<file path="config.mk">
export PLATFORM = asap7
export DESIGN_NAME = pwm_cfg_sequencer_flat
export DESIGN_NICKNAME = d
export VERILOG_FILES = /design/src/rtl/pwm_cfg_sequencer_if.sv /design/src/rtl/pwm_cfg_sequencer.sv /design/src/flat_wrapper.sv
export SDC_FILE = /design/constraint.sdc
export NUM_CORES = 1
export LEC_CHECK = 0
export BUFFER_PORTS_ARGS = -buffer_cell BUFx3_ASAP7_75t_R
export CAP_MARGIN = 20
export CORE_MARGIN = 1
export CORE_UTILIZATION = 39
export CORNER = TC
export DETAILED_ROUTE_END_ITERATION = 10
export GPL_TIMING_DRIVEN = 0
export PLACE_DENSITY = 0.73
export SYNTH_ARGS = -nofsm -noshare
export SYNTH_HDL_FRONTEND = slang
export SYNTH_SLANG_ARGS = --single-unit
</file>
<file path="constraint.sdc">
# times in ps, capacitances in fF
create_clock -name PCLK -period 380 [get_ports PCLK]
set_clock_uncertainty 5 [all_clocks]
set_input_delay 76 -clock PCLK [delete_from_list [all_inputs] [get_ports PCLK]]
set_output_delay 76 -clock PCLK [all_outputs]
set_load 2 [all_outputs]
</file>
<file path="src/rtl/pwm_cfg_sequencer_if.sv">
// pwm_cfg_sequencer_if: command port, status and APB write bus for the PWM reprogramming sequencer.
interface pwm_cfg_sequencer_if;
    logic        cmd_valid;
    logic        cmd_ready;
    logic [31:0] cmd_pre;
    logic [31:0] cmd_cmp1;
    logic [31:0] cmd_cmp2;
    logic        cmd_en;
    logic        busy;
    logic        done;
    logic        err;
    logic        PSEL;
    logic        PENABLE;
    logic        PWRITE;
    logic [17:0] PADDR;
    logic [31:0] PWDATA;
    logic        PREADY;
    modport master (
        input  cmd_valid, cmd_pre, cmd_cmp1, cmd_cmp2, cmd_en, PREADY,
        output cmd_ready, busy, done, err, PSEL, PENABLE, PWRITE, PADDR, PWDATA
    );
    modport slave (
        output cmd_valid, cmd_pre, cmd_cmp1, cmd_cmp2, cmd_en, PREADY,
        input  cmd_ready, busy, done, err, PSEL, PENABLE, PWRITE, PADDR, PWDATA
    );
endinterface

</file>
<file path="src/rtl/pwm_cfg_sequencer.sv">
// pwm_cfg_sequencer: APB master that rewrites the PWM32 PRE/TMRCMP1/TMRCMP2/TMREN registers from one command.
module pwm_cfg_sequencer #(
    parameter int TIMEOUT       = 16,
    parameter bit DISABLE_FIRST = 1'b1
) (
    input logic                 PCLK,
    input logic                 PRESETn,
    pwm_cfg_sequencer_if.master bus
);
    localparam logic [1:0] IDLE   = 2'd0;
    localparam logic [1:0] SETUP  = 2'd1;
    localparam logic [1:0] ACCESS = 2'd2;
    localparam logic [1:0] DONE   = 2'd3;
    localparam int WW = $clog2(TIMEOUT + 1);
    localparam logic [WW-1:0] WAIT_MAX = WW'(TIMEOUT - 1);
    localparam logic [2:0] FIRST = DISABLE_FIRST ? 3'd0 : 3'd1;
    logic [1:0]    state_q, state_d;
    logic [2:0]    idx_q, idx_d;
    logic [WW-1:0] wait_q, wait_d;
    logic [31:0]   pre_q, pre_d, cmp1_q, cmp1_d, cmp2_q, cmp2_d;
    logic          en_q, en_d, err_q, err_d;
    logic          sel;
    logic [17:0]   addr;
    logic [31:0]   wdata;
    always_comb begin
        state_d = state_q;
        idx_d   = idx_q;
        wait_d  = wait_q;
        pre_d   = pre_q;
        cmp1_d  = cmp1_q;
        cmp2_d  = cmp2_q;
        en_d    = en_q;
        err_d   = err_q;
        if (state_q == IDLE && bus.cmd_valid) begin
            state_d = SETUP;
            idx_d   = FIRST;
            err_d   = 1'b0;
            pre_d   = bus.cmd_pre;
            cmp1_d  = bus.cmd_cmp1;
            cmp2_d  = bus.cmd_cmp2;
            en_d    = bus.cmd_en;
        end else if (state_q == SETUP) begin
            state_d = ACCESS;
            wait_d  = '0;
        end else if (state_q == ACCESS) begin
            if (bus.PREADY) begin
                state_d = (idx_q == 3'd4) ? DONE : SETUP;
                idx_d   = idx_q + 3'd1;
            end else if (wait_q == WAIT_MAX) begin
                // TIMEOUT-th stalled cycle: abandon the remaining writes
                state_d = DONE;
                err_d   = 1'b1;
            end else begin
                wait_d = wait_q + 1'b1;
            end
        end else if (state_q == DONE) begin
            state_d = IDLE;
        end
    end
    always_ff @(posedge PCLK) begin
        if (!PRESETn) begin
            state_q <= IDLE;
            idx_q   <= '0;
            wait_q  <= '0;
            pre_q   <= '0;
            cmp1_q  <= '0;
            cmp2_q  <= '0;
            en_q    <= 1'b0;
            err_q   <= 1'b0;
        end else begin
            state_q <= state_d;
            idx_q   <= idx_d;
            wait_q  <= wait_d;
            pre_q   <= pre_d;
            cmp1_q  <= cmp1_d;
            cmp2_q  <= cmp2_d;
            en_q    <= en_d;
            err_q   <= err_d;
        end
    end
    assign sel   = (state_q == SETUP) || (state_q == ACCESS);
    assign addr  = (idx_q == 3'd1) ? 18'h4 : (idx_q == 3'd2) ? 18'h1 : (idx_q == 3'd3) ? 18'h2 : 18'h8;
    assign wdata = (idx_q == 3'd1) ? pre_q : (idx_q == 3'd2) ? cmp1_q : (idx_q == 3'd3) ? cmp2_q :
                   (idx_q == 3'd4) ? {31'b0, en_q} : 32'h0;
    assign bus.PSEL      = sel;
    assign bus.PENABLE   = (state_q == ACCESS);
    assign bus.PWRITE    = sel;
    assign bus.PADDR     = sel ? addr : '0;
    assign bus.PWDATA    = sel ? wdata : '0;
    assign bus.cmd_ready = (state_q == IDLE);
    assign bus.busy      = (state_q != IDLE);
    assign bus.done      = (state_q == DONE);
    assign bus.err       = err_q;
endmodule
</file>
<file path="src/flat_wrapper.sv">
// flat-port wrapper written by rule: the top's interface ports become plain ports
module pwm_cfg_sequencer_flat 
#(
    parameter int TIMEOUT       = 16,
    parameter bit DISABLE_FIRST = 1'b1
)
  (PCLK, PRESETn, bus_cmd_valid, bus_cmd_pre, bus_cmd_cmp1, bus_cmd_cmp2, bus_cmd_en, bus_PREADY, bus_cmd_ready, bus_busy, bus_done, bus_err, bus_PSEL, bus_PENABLE, bus_PWRITE, bus_PADDR, bus_PWDATA);
  pwm_cfg_sequencer_if bus_i ();
  input logic PCLK;
  input logic PRESETn;
  input wire logic [$bits(bus_i.cmd_valid)-1:0] bus_cmd_valid;
  input wire logic [$bits(bus_i.cmd_pre)-1:0] bus_cmd_pre;
  input wire logic [$bits(bus_i.cmd_cmp1)-1:0] bus_cmd_cmp1;
  input wire logic [$bits(bus_i.cmd_cmp2)-1:0] bus_cmd_cmp2;
  input wire logic [$bits(bus_i.cmd_en)-1:0] bus_cmd_en;
  input wire logic [$bits(bus_i.PREADY)-1:0] bus_PREADY;
  output wire logic [$bits(bus_i.cmd_ready)-1:0] bus_cmd_ready;
  output wire logic [$bits(bus_i.busy)-1:0] bus_busy;
  output wire logic [$bits(bus_i.done)-1:0] bus_done;
  output wire logic [$bits(bus_i.err)-1:0] bus_err;
  output wire logic [$bits(bus_i.PSEL)-1:0] bus_PSEL;
  output wire logic [$bits(bus_i.PENABLE)-1:0] bus_PENABLE;
  output wire logic [$bits(bus_i.PWRITE)-1:0] bus_PWRITE;
  output wire logic [$bits(bus_i.PADDR)-1:0] bus_PADDR;
  output wire logic [$bits(bus_i.PWDATA)-1:0] bus_PWDATA;
  assign bus_i.cmd_valid = bus_cmd_valid;
  assign bus_i.cmd_pre = bus_cmd_pre;
  assign bus_i.cmd_cmp1 = bus_cmd_cmp1;
  assign bus_i.cmd_cmp2 = bus_cmd_cmp2;
  assign bus_i.cmd_en = bus_cmd_en;
  assign bus_i.PREADY = bus_PREADY;
  assign bus_cmd_ready = bus_i.cmd_ready;
  assign bus_busy = bus_i.busy;
  assign bus_done = bus_i.done;
  assign bus_err = bus_i.err;
  assign bus_PSEL = bus_i.PSEL;
  assign bus_PENABLE = bus_i.PENABLE;
  assign bus_PWRITE = bus_i.PWRITE;
  assign bus_PADDR = bus_i.PADDR;
  assign bus_PWDATA = bus_i.PWDATA;
  pwm_cfg_sequencer #(.TIMEOUT(TIMEOUT), .DISABLE_FIRST(DISABLE_FIRST)) u_core (.PCLK(PCLK), .PRESETn(PRESETn), .bus(bus_i));
endmodule
</file>
==> impl_metrics.json, run 1 <==
{
  "final.period_utilization_pct": 107,
  "fin_crit_ps": 408,
  "row_count": 49,
  "drc": 0,
  "dieArea_sq_um": 234,
  "yosysTopAreaCell": "DFFHQNx1",
  "drtIter0Drc": 128,
  "start_kind": "flip-flop",
  "ctsHoldBuffers": 0,
  "die_h_um": 15.3,
  "yosys-top-cells-area": "DFFHQNx1, OA211x2, NAND2x1, OA222x2, BUFx2",
  "maxCapViolations": 0,
  "worst_hold_slack_ps": 24.5,
  "final_layout_size_suffix_gt1_share_pct": 60.3,
  "max_freq_ghz": 2.45,
  "synth_compound_area_share_pct": 26.7,
  "antennaDiodeCount": 0,
  "antenna_left": 0,
  "status": "finished with violations",
  "synth_comb_area_leader": "compound AO/OA/AOI/OAI gates",
  "syn2layout_area_growth_pct": 30.5,
  "slew_headroom_pct": 79.2,
  "synth_top_area_share_pct": 45.6,
  "p_sw_uw": 197,
  "synth-simple-area-share_pct": 16.8,
  "avgRoutedWirePerCell_um": 2.31,
  "grt_pass1_wl_um": 2690,
  "synth_most_common_cell": "DFFHQNx1",
  "slew_violations": 0,
  "yosys_warnings": 1,
  "io-pin-count": 158,
  "fillers": 881,
  "synth.distinct_cells": 28,
  "wl_um": 1770,
  "cts_root_buf": "BUFx4",
  "grt_pass1_vias": 5346,
  "synth_ff_type": "DFFHQNx1",
  "r2r_slack_ps": 99,
  "worstPathMaxFanout": 10,
  "dr.pass1.iters": 4,
  "power_density_nw_per_um2": 8380,
  "clock_power_share_pct": 29.3,
  "cts.sink_count": 108,
  "vias_per_cell": 6.97,
  "synth_xor_area_share_pct": 0.485,
  "finalSetupViolCount": 31,
  "synth-seq-area-share_pct": 45.6,
  "cts_made_buffers": 9,
  "clk_pin_slew_ps": 30,
  "syn_area_sq_um": 69.1,
  "rsz0062_at_grt": "yes",
  "htreeDepth": 3,
  "p_leak_uw": 0.0919,
  "seqPwrFrac_pct": 52.2,
  "layout_setup_ws_ps": -27.6,
  "crit_required_ps": 299,
  "sw_frac_of_total_pct": 26.1,
  "synth_fa_ha_area_share_pct": 0,
  "fp.dieW_um": 15.3,
  "setup.worst_path.end_class": "primary output",
  "ys_ff_latch": 108,
  "violations": "negative setup slack",
  "final.setup.tns_ps": -773,
  "overflow": 0,
  "initial_utilization_pct": 39.3,
  "peakVddDrop_mv": 3.19,
  "worst_slew_pin_slew_ps": 66.5,
  "synthCells": 486,
  "io_buffers": 143,
  "dpl.cell_count": 740,
  "final_nets": 763,
  "combPwrFrac_pct": 18.4,
  "seq_area_sq_um": 31.5,
  "finalCoreUtilization_pct": 51.3,
  "p_int_uw": 559,
  "dp_hpwl_um": 1320,
  "multi_input_area_sq_um": 30.4,
  "hold_class": "in2reg",
  "avgSynthCellArea_sq_um": 0.142,
  "coreArea_sq_um": 176,
  "place_congestion": 0.577,
  "clock_path_buffers": 2,
  "yosys-top-cells-count": "DFFHQNx1, NAND2x1, OA211x2",
  "grt_max_degree": 18,
  "worst_skew_pair.late_latency_ps": 67,
  "cts_tree": "done",
  "gr-usage-all-layers_pct": 9.25,
  "ys_async_sr_fraction_pct": 0,
  "vias": 5332,
  "final-hold-violation-count": 0,
  "arrival_ps": 327,
  "crit_type": "reg2out",
  "instances_no_fill": 765
}
-- layout make-up --
type / instances / area share [%]
buffer: 59 / 5.69
clock buffer: 13 / 2.25
clock inverter: 3 / 0.275
inverter: 44 / 2.68
multi-input combinational: 274 / 33.7
sequential: 108 / 34.9
tap: 98 / 3.17
tie: 14 / 0.679
timing repair buffer: 152 / 16.7
-- repair_timing --
action | in CTS | in global routing
gates resized for setup | 35 | 13
pin swaps | 8 | 3
setup buffers | 6 | 1
endpoints found under the setup margin | 34 | 34
gates cloned | 2 | 0
-- placed cells by master (no fill, tap or decap), drive strengths merged --
cell / instances
AND2: 3
AND3: 5
AND4: 2
AO21: 3
AOI21: 3
BUF: 224
DFFHQN: 108
INV: 47
NAND2: 102
NOR2: 4
OA211: 100
OA222: 31
OA33: 1
OAI21: 5
OR3: 6
OR4: 6
OR5: 1
TIELO: 14
XNOR2: 2
-- critical path, cell delays in order (launching register included) --
cell and delay [ps]:
DFFHQNx1 58, BUFx6f 22, XNOR2x1 26, OR4x2 59, BUFx6f 29, OA222x2 36, INVx2 9, BUFx6f 16
-- registers in the layout, summed over array words and instances (netlist names) --
| register | flops |
|---|---|
| u_core.wait_q | 5 |
| u_core.state_q | 2 |
| u_core.en_q | 1 |
| u_core.bus.err | 1 |
| u_core.cmp2_q | 32 |
| u_core.cmp1_q | 32 |
| u_core.idx_q | 3 |
| u_core.pre_q | 32 |
-- final timing paths --
| path | from | to | cells after the start |
|---|---|---|---|
| setup / recovery | u_core.state_q[1] | bus_PWDATA[7] | 7 |
| setup reg to reg | u_core.state_q[1] | u_core.cmp2_q[28] | 7 |
| hold / removal | PRESETn | u_core.state_q[0] | 3 |
| hold reg to reg | u_core.wait_q[3] | u_core.wait_q[3] | 2 |
-- layer usage --
metal	track usage, %	wire [um]	part of all wire (%)
M2	20.1	663	38
M3	18.2	835	47
M4	3.25	168	9.5
M5	3.70	100	5.7
M6	0	0	0
M7	0	0	0
-- through the flow --
stage | worst slack [ps] | total power (uW) | instance area, sq um
after global placement | 32.8 | 543 | 85.0
after CTS | -33.0 | 757 | 89.6
after floorplan | 65.1 | 502 | 69.7
after global routing | -39.5 | 774 | 90.2
final | -27.6 | 756 | 90.2
after detailed placement | 30.6 | 545 | 85.0
-- kinds of logic after synthesis --
kind of cell,Yosys count
simple gates,129
compound gates,143
buf+inv,103
xor+xnor,2
flops,108
other cells,1
-- power groups by stage --
| stage | sequential [uW] | combinational, uW | clock (uW) |
|---|---|---|---|
| finish | 395 | 139 | 222 |
| global route | 396 | 146 | 232 |
| CTS | 395 | 139 | 224 |
| detailed placement | 409 | 136 | 0 |
| global placement | 408 | 135 | 0 |
| floorplan | 406 | 95.8 | 0 |
No activity file was read; power rests on OpenSTA's default activity.
==> run 2, diff against run 1 <==
--- a/config.mk
+++ b/config.mk
@@ -13,6 +13,7 @@
 export DETAILED_ROUTE_END_ITERATION = 10
 export GPL_TIMING_DRIVEN = 0
 export PLACE_DENSITY = 0.73
+export SKIP_LAST_GASP = 1
 export SYNTH_ARGS = -nofsm -noshare
 export SYNTH_HDL_FRONTEND = slang
 export SYNTH_SLANG_ARGS = --single-unit
==> run 2 against run 1 <==
The run still ends with negative setup slack unresolved. Power is essentially flat. Hold slack improved by 1.1 ps. Utilization fell by 0.71 points. Critical path type unchanged. Critical endpoint is now bus_PWDATA[8]. Highest routed layer unchanged.
==> impl_metrics.json, run 2 (synthesis results as in run 1) <==
{
  "syn2layout_area_growth_pct": 28.7,
  "clock_path_buffers": 2,
  "crit_path_start": "u_core.state_q[1]",
  "antennaDiodeCount": 0,
  "cts_made_buffers": 9,
  "io_buffers": 143,
  "max_freq_ghz": 2.48,
  "final-hold-violation-count": 0,
  "finalCoreUtilization_pct": 50.6,
  "grt_pass1_vias": 5326,
  "dr.pass1.iters": 4,
  "die_h_um": 15.3,
  "endpoint": "bus_PWDATA[8]",
  "arrival_ps": 322,
  "overflow": 0,
  "worst_slew_pin_slew_ps": 66.3,
  "cts_root_buf": "BUFx4",
  "final_layout_size_suffix_gt1_share_pct": 60.4,
  "slew_violations": 0,
  "dp_hpwl_um": 1320,
  "final_cell_mix": "BUFx3, DFFHQNx1, NAND2x1",
  "rsz0062_at_grt": "yes",
  "design_area_sq_um": 89.0,
  "hold_path.startpoint": "PRESETn",
  "fp.dieW_um": 15.3,
  "row_count": 49,
  "grt_pass1_wl_um": 2680,
  "vias_per_cell": 7.03,
  "status": "finished with violations",
  "violations": "negative setup slack",
  "final_nets": 762,
  "reg2reg_from": "u_core.state_q[1]",
  "drc": 0,
  "worst_hold_slack_ps": 25.6,
  "avgRoutedWirePerCell_um": 2.31,
  "placed_cell_area_sq_um": 85.0,
  "slew_headroom_pct": 79.3,
  "io-pin-count": 158,
  "worstPathMaxFanout": 10,
  "final_common_cell": "BUFx3",
  "grt_max_degree": 18,
  "antenna_left": 0,
  "cts_tree": "done",
  "cts.sink_count": 108,
  "worst_r2r_path_depth": 6,
  "final.period_utilization_pct": 106,
  "power_density_nw_per_um2": 8490,
  "p_leak_uw": 0.0877,
  "maxCapViolations": 0,
  "dieArea_sq_um": 234,
  "htreeDepth": 3,
  "finalSetupViolCount": 31,
  "layout_setup_ws_ps": -22.9,
  "crit_type": "reg2out",
  "gr-usage-all-layers_pct": 9.20,
  "largest_registers": "u_core.cmp1_q: 32 flops, u_core.cmp2_q: 32 flops, u_core.pre_q: 32 flops",
  "setup.worst_path.end_class": "primary output",
  "crit_required_ps": 299,
  "wl_um": 1770,
  "worst_skew_pair.late_latency_ps": 67,
  "coreArea_sq_um": 176,
  "drtIter0Drc": 130,
  "fin_crit_ps": 403,
  "timing.rr.end": "u_core.cmp2_q[28]",
  "hold_class": "in2reg",
  "clk_pin_slew_ps": 30,
  "peakVddDrop_mv": 3.19,
  "vias": 5373,
  "start_kind": "flip-flop",
  "initial_utilization_pct": 39.3,
  "r2r_slack_ps": 104,
  "place_congestion": 0.577
}
run 2: cell count changes in the layout (fill, tap and decap cells not counted):
cell / delta
BUFx6f: -20
BUFx3: +19
INVx3: -1
INVx2: +2
INVx1: -1
run 2: where the power goes:
group / total, uW / internal (uW) / leakage [uW] / switching [uW]
combinational: 139 / 76.0 / 0.0603 / 62.4
clock: 222 / 109 / 0.00306 / 113
sequential: 395 / 373 / 0.0244 / 21.2
run 2: final cells by class:
class	instances	area, sq um
fill	880	86.8
inverter	44	2.42
tie	14	0.612
tap	98	2.86
buffer	58	4.99
multi-input combinational	274	30.4
timing repair buffer	152	13.9
sequential	108	31.5
clock buffer	13	2.03
clock inverter	3	0.248
run 2: through the flow:
stage          TNS, ps  total power, uW  instances  setup slack, ps
3_5_place_dp         0              545        740             30.6
6_report          -604              755        764            -22.9
5_1_grt          -1028              774        764            -36.5
3_3_place_gp         0              543        740             32.8
4_1_cts           -952              757        764            -33.2
2_1_floorplan        0              502        499             65.1
run 2: metal layers:
| layer | vias up | share of wire (%) | routed length (um) | track usage (%) |
|---|---|---|---|---|
| M6 | 0 | 0 | 0 | 0 |
| M1 | 2060 | - | - | - |
| M3 | 352 | 47 | 831 | 18.1 |
| M2 | 2861 | 38 | 665 | 20.1 |
| M7 | - | 0 | 0 | 0 |
| M4 | 100 | 9.6 | 169 | 3.18 |
| M5 | 0 | 5.6 | 98 | 3.68 |
run 2: critical path, stage by stage (launching register included):
cell and delay (ps):
DFFHQNx1 66, XNOR2x1 35, OR4x2 59, BUFx6f 29
OA222x2 36, INVx2 8, BUFx3 18
run 2: worst min path at each step:
stage	endpoint	slack, ps	depth (start not counted)
global route	u_core.state_q[0]	22	3
finish	u_core.state_q[0]	26	3
floorplan	u_core.wait_q[3]	62	2
global placement	u_core.wait_q[3]	64	2
CTS	u_core.state_q[0]	22	3
detailed placement	u_core.wait_q[3]	66	2
run 2: what timing repair did:
| action | CTS | global route |
|---|---|---|
| setup buffers | 6 | 1 |
| pin swaps | 8 | 8 |
| cloned | 2 | 0 |
| hold buffers | 0 | 0 |
| resized for setup | 20 | 9 |
| hold endpoints to repair | 0 | 0 |
| endpoints found under the setup margin | 34 | 34 |
==> run 3, diff against run 2 <==
--- a/config.mk
+++ b/config.mk
@@ -14,6 +14,7 @@
 export GPL_TIMING_DRIVEN = 0
 export PLACE_DENSITY = 0.73
 export SKIP_LAST_GASP = 1
+export SLEW_MARGIN = 15
 export SYNTH_ARGS = -nofsm -noshare
 export SYNTH_HDL_FRONTEND = slang
 export SYNTH_SLANG_ARGS = --single-unit
==> constraint.sdc (replaced) <==
# times in ps, capacitances in fF
create_clock -name PCLK -period 380 [get_ports PCLK]
set_clock_uncertainty 5 [all_clocks]
set_input_delay 38 -clock PCLK [delete_from_list [all_inputs] [get_ports PCLK]]
set_output_delay 38 -clock PCLK [all_outputs]
set_load 2 [all_outputs]
==> run 3 against run 2 <==
The run now ends clean. Clock power about the same. Combinational power increased by 12%. Non-clock buffer count rose by 94. Critical path depth up 1. Flip-flop and latch count unchanged. Sequential power barely moved. Die area unchanged. Sequential share of layout area down 2.2 points. Global-route usage rose by 0.32 points. Fmax rose by 6.5%. Largest cell class unchanged. Largest power group unchanged.
==> impl_metrics.json, run 3 (synthesis results as in run 1) <==
{
  "grt_pass1_vias": 5791,
  "max_freq_ghz": 2.64,
  "overflow": 0,
  "htreeDepth": 3,
  "vias_per_cell": 6.75,
  "rsz0062_at_grt": "yes",
  "hold_path.startpoint": "bus_cmd_pre[2]",
  "avgRoutedWirePerCell_um": 2.11,
  "cts_root_buf": "BUFx4",
  "drtIter0Drc": 105,
  "wl_um": 1810,
  "final_common_cell": "BUFx3",
  "r2r_slack_ps": 117,
  "placed_cell_area_sq_um": 85.0,
  "timing.rr.end": "u_core.cmp2_q[28]",
  "crit_type": "reg2out",
  "fillers": 856,
  "dp_hpwl_um": 1320,
  "initial_utilization_pct": 39.3,
  "slew_headroom_pct": 79.1,
  "setup.worst_path.end_class": "primary output",
  "crit_slowest_cell": "OR4x2",
  "start_kind": "flip-flop",
  "antennaDiodeCount": 0,
  "row_count": 49,
  "coreArea_sq_um": 176,
  "grt_pass1_wl_um": 2790,
  "place_congestion": 0.577,
  "worst_r2r_path_depth": 5,
  "crit_required_ps": 337,
  "dpl.cell_count": 740,
  "cts_made_buffers": 9,
  "final-hold-violation-count": 0,
  "p_leak_uw": 0.0903,
  "dieArea_sq_um": 234,
  "clock_path_buffers": 2,
  "reg2reg_from": "u_core.state_q[0]",
  "cp_common_cell": "BUFx3",
  "antenna_left": 0,
  "finalSetupViolCount": 0,
  "final.setup.tns_ps": 0,
  "gr-usage-all-layers_pct": 9.52,
  "status": "complete, no violations",
  "final_cell_mix": "BUFx3, BUFx2, DFFHQNx1",
  "die_h_um": 15.3,
  "vias": 5788,
  "drc": 0,
  "holdPathStages": 3,
  "grt_max_degree": 18,
  "final.period_utilization_pct": 99.6,
  "fp.dieW_um": 15.3,
  "hold_class": "in2reg",
  "worst_slew_pin_slew_ps": 67.0,
  "cts.sink_count": 108,
  "instances_no_fill": 858,
  "worstPathMaxFanout": 10,
  "path_buf_inv": 4,
  "power_density_nw_per_um2": 8150,
  "dr.pass1.iters": 3,
  "fin_crit_ps": 378,
  "arrival_ps": 335,
  "final_layout_size_suffix_gt1_share_pct": 64.7,
  "io_buffers": 143,
  "clk_pin_slew_ps": 33,
  "finalCoreUtilization_pct": 54.0,
  "worst_skew_pair.late_latency_ps": 67,
  "worst_path_largest_cell_delay_ps": 59,
  "maxCapViolations": 0,
  "io-pin-count": 158,
  "largest_registers": "u_core.cmp1_q: 32 flops, u_core.cmp2_q: 32 flops, u_core.pre_q: 32 flops",
  "cts_tree": "done",
  "syn2layout_area_growth_pct": 37.2,
  "slew_violations": 0,
  "design_area_sq_um": 94.8,
  "peakVddDrop_mv": 3.21,
  "final_nets": 856,
  "path_cells": "BUFx6f > XNOR2x1 > OR4x2 > BUFx3 > OA222x2 > INVx2 > BUFx3",
  "holdPathEnd": "u_core.pre_q[2]",
  "critPathTopFamily": "buffers and inverters"
}
-- run 3: cell count changes in the layout (fill, tap and decap cells not counted) --
cell / change
BUFx3: +7
BUFx4f: +1
BUFx5: +2
BUFx6f: -16
INVx2: -4
BUFx2: +100
INVx1: +4
-- run 3: repair_timing --
item	4_1_cts	5_1_grt
hold endpoints to repair	98	0
pin swaps	1	2
setup buffers	2	1
hold buffers	99	0
endpoints found under the setup margin	30	30
gates resized for setup	0	1
-- run 3: how the worst max path moves through the flow --
stage                     slack, ps               from        endpoint  depth (start not counted)
after floorplan                 103  u_core.state_q[1]  bus_PWDATA[12]                          6
after global placement           71  u_core.state_q[1]   bus_PWDATA[5]                          7
after detailed placement         69  u_core.state_q[1]   bus_PWDATA[7]                          7
after CTS                         1  u_core.state_q[1]   bus_PWDATA[5]                          7
after global routing            -12  u_core.state_q[1]   bus_PWDATA[7]                          7
final                             2  u_core.state_q[1]  bus_PWDATA[28]                          7
-- run 3: final cells by class --
class | count | area [sq um] | area share [%]
Sequential cell | 108 | 31.5 | 33.2
Inverter | 44 | 2.36 | 2.49
Timing Repair Buffer | 245 | 20.0 | 21.1
Tie cell | 14 | 0.612 | 0.646
Tap cell | 98 | 2.86 | 3.01
Multi-Input combinational cell | 274 | 30.4 | 32.0
Buffer | 59 | 4.86 | 5.12
Clock buffer | 13 | 2.03 | 2.14
Clock inverter | 3 | 0.248 | 0.261
-- run 3: power breakdown --
group / internal [uW] / switching, uW / total, uW / leakage (uW)
clock: 109 / 114 / 223 / 0.00306
sequential: 373 / 21.3 / 395 / 0.0244
combinational: 88.5 / 67.2 / 156 / 0.0628
-- run 3: metrics by stage --
stage                     worst slack [ps]  power, uW  hold slack [ps]
after floorplan                        103        502             40.1
after global placement                70.8        543             62.4
after detailed placement              68.6        545             62.2
after CTS                             1.28        774             3.53
after global routing                 -12.2        792             1.10
final                                 1.57        773             6.76
-- run 3: tightest hold or removal path, stage by stage --
cell and delay (ps):
BUFx2 15, BUFx3 16, OA211x2 29
-- run 3: layer usage --
layer / share of wire [%] / GRT usage (%) / wire, um
M2: 37 / 20.4 / 672
M3: 48 / 19.1 / 868
M4: 9.1 / 3.05 / 165
M5: 5.8 / 3.97 / 106
M6: 0 / 0 / 0
M7: 0 / 0 / 0
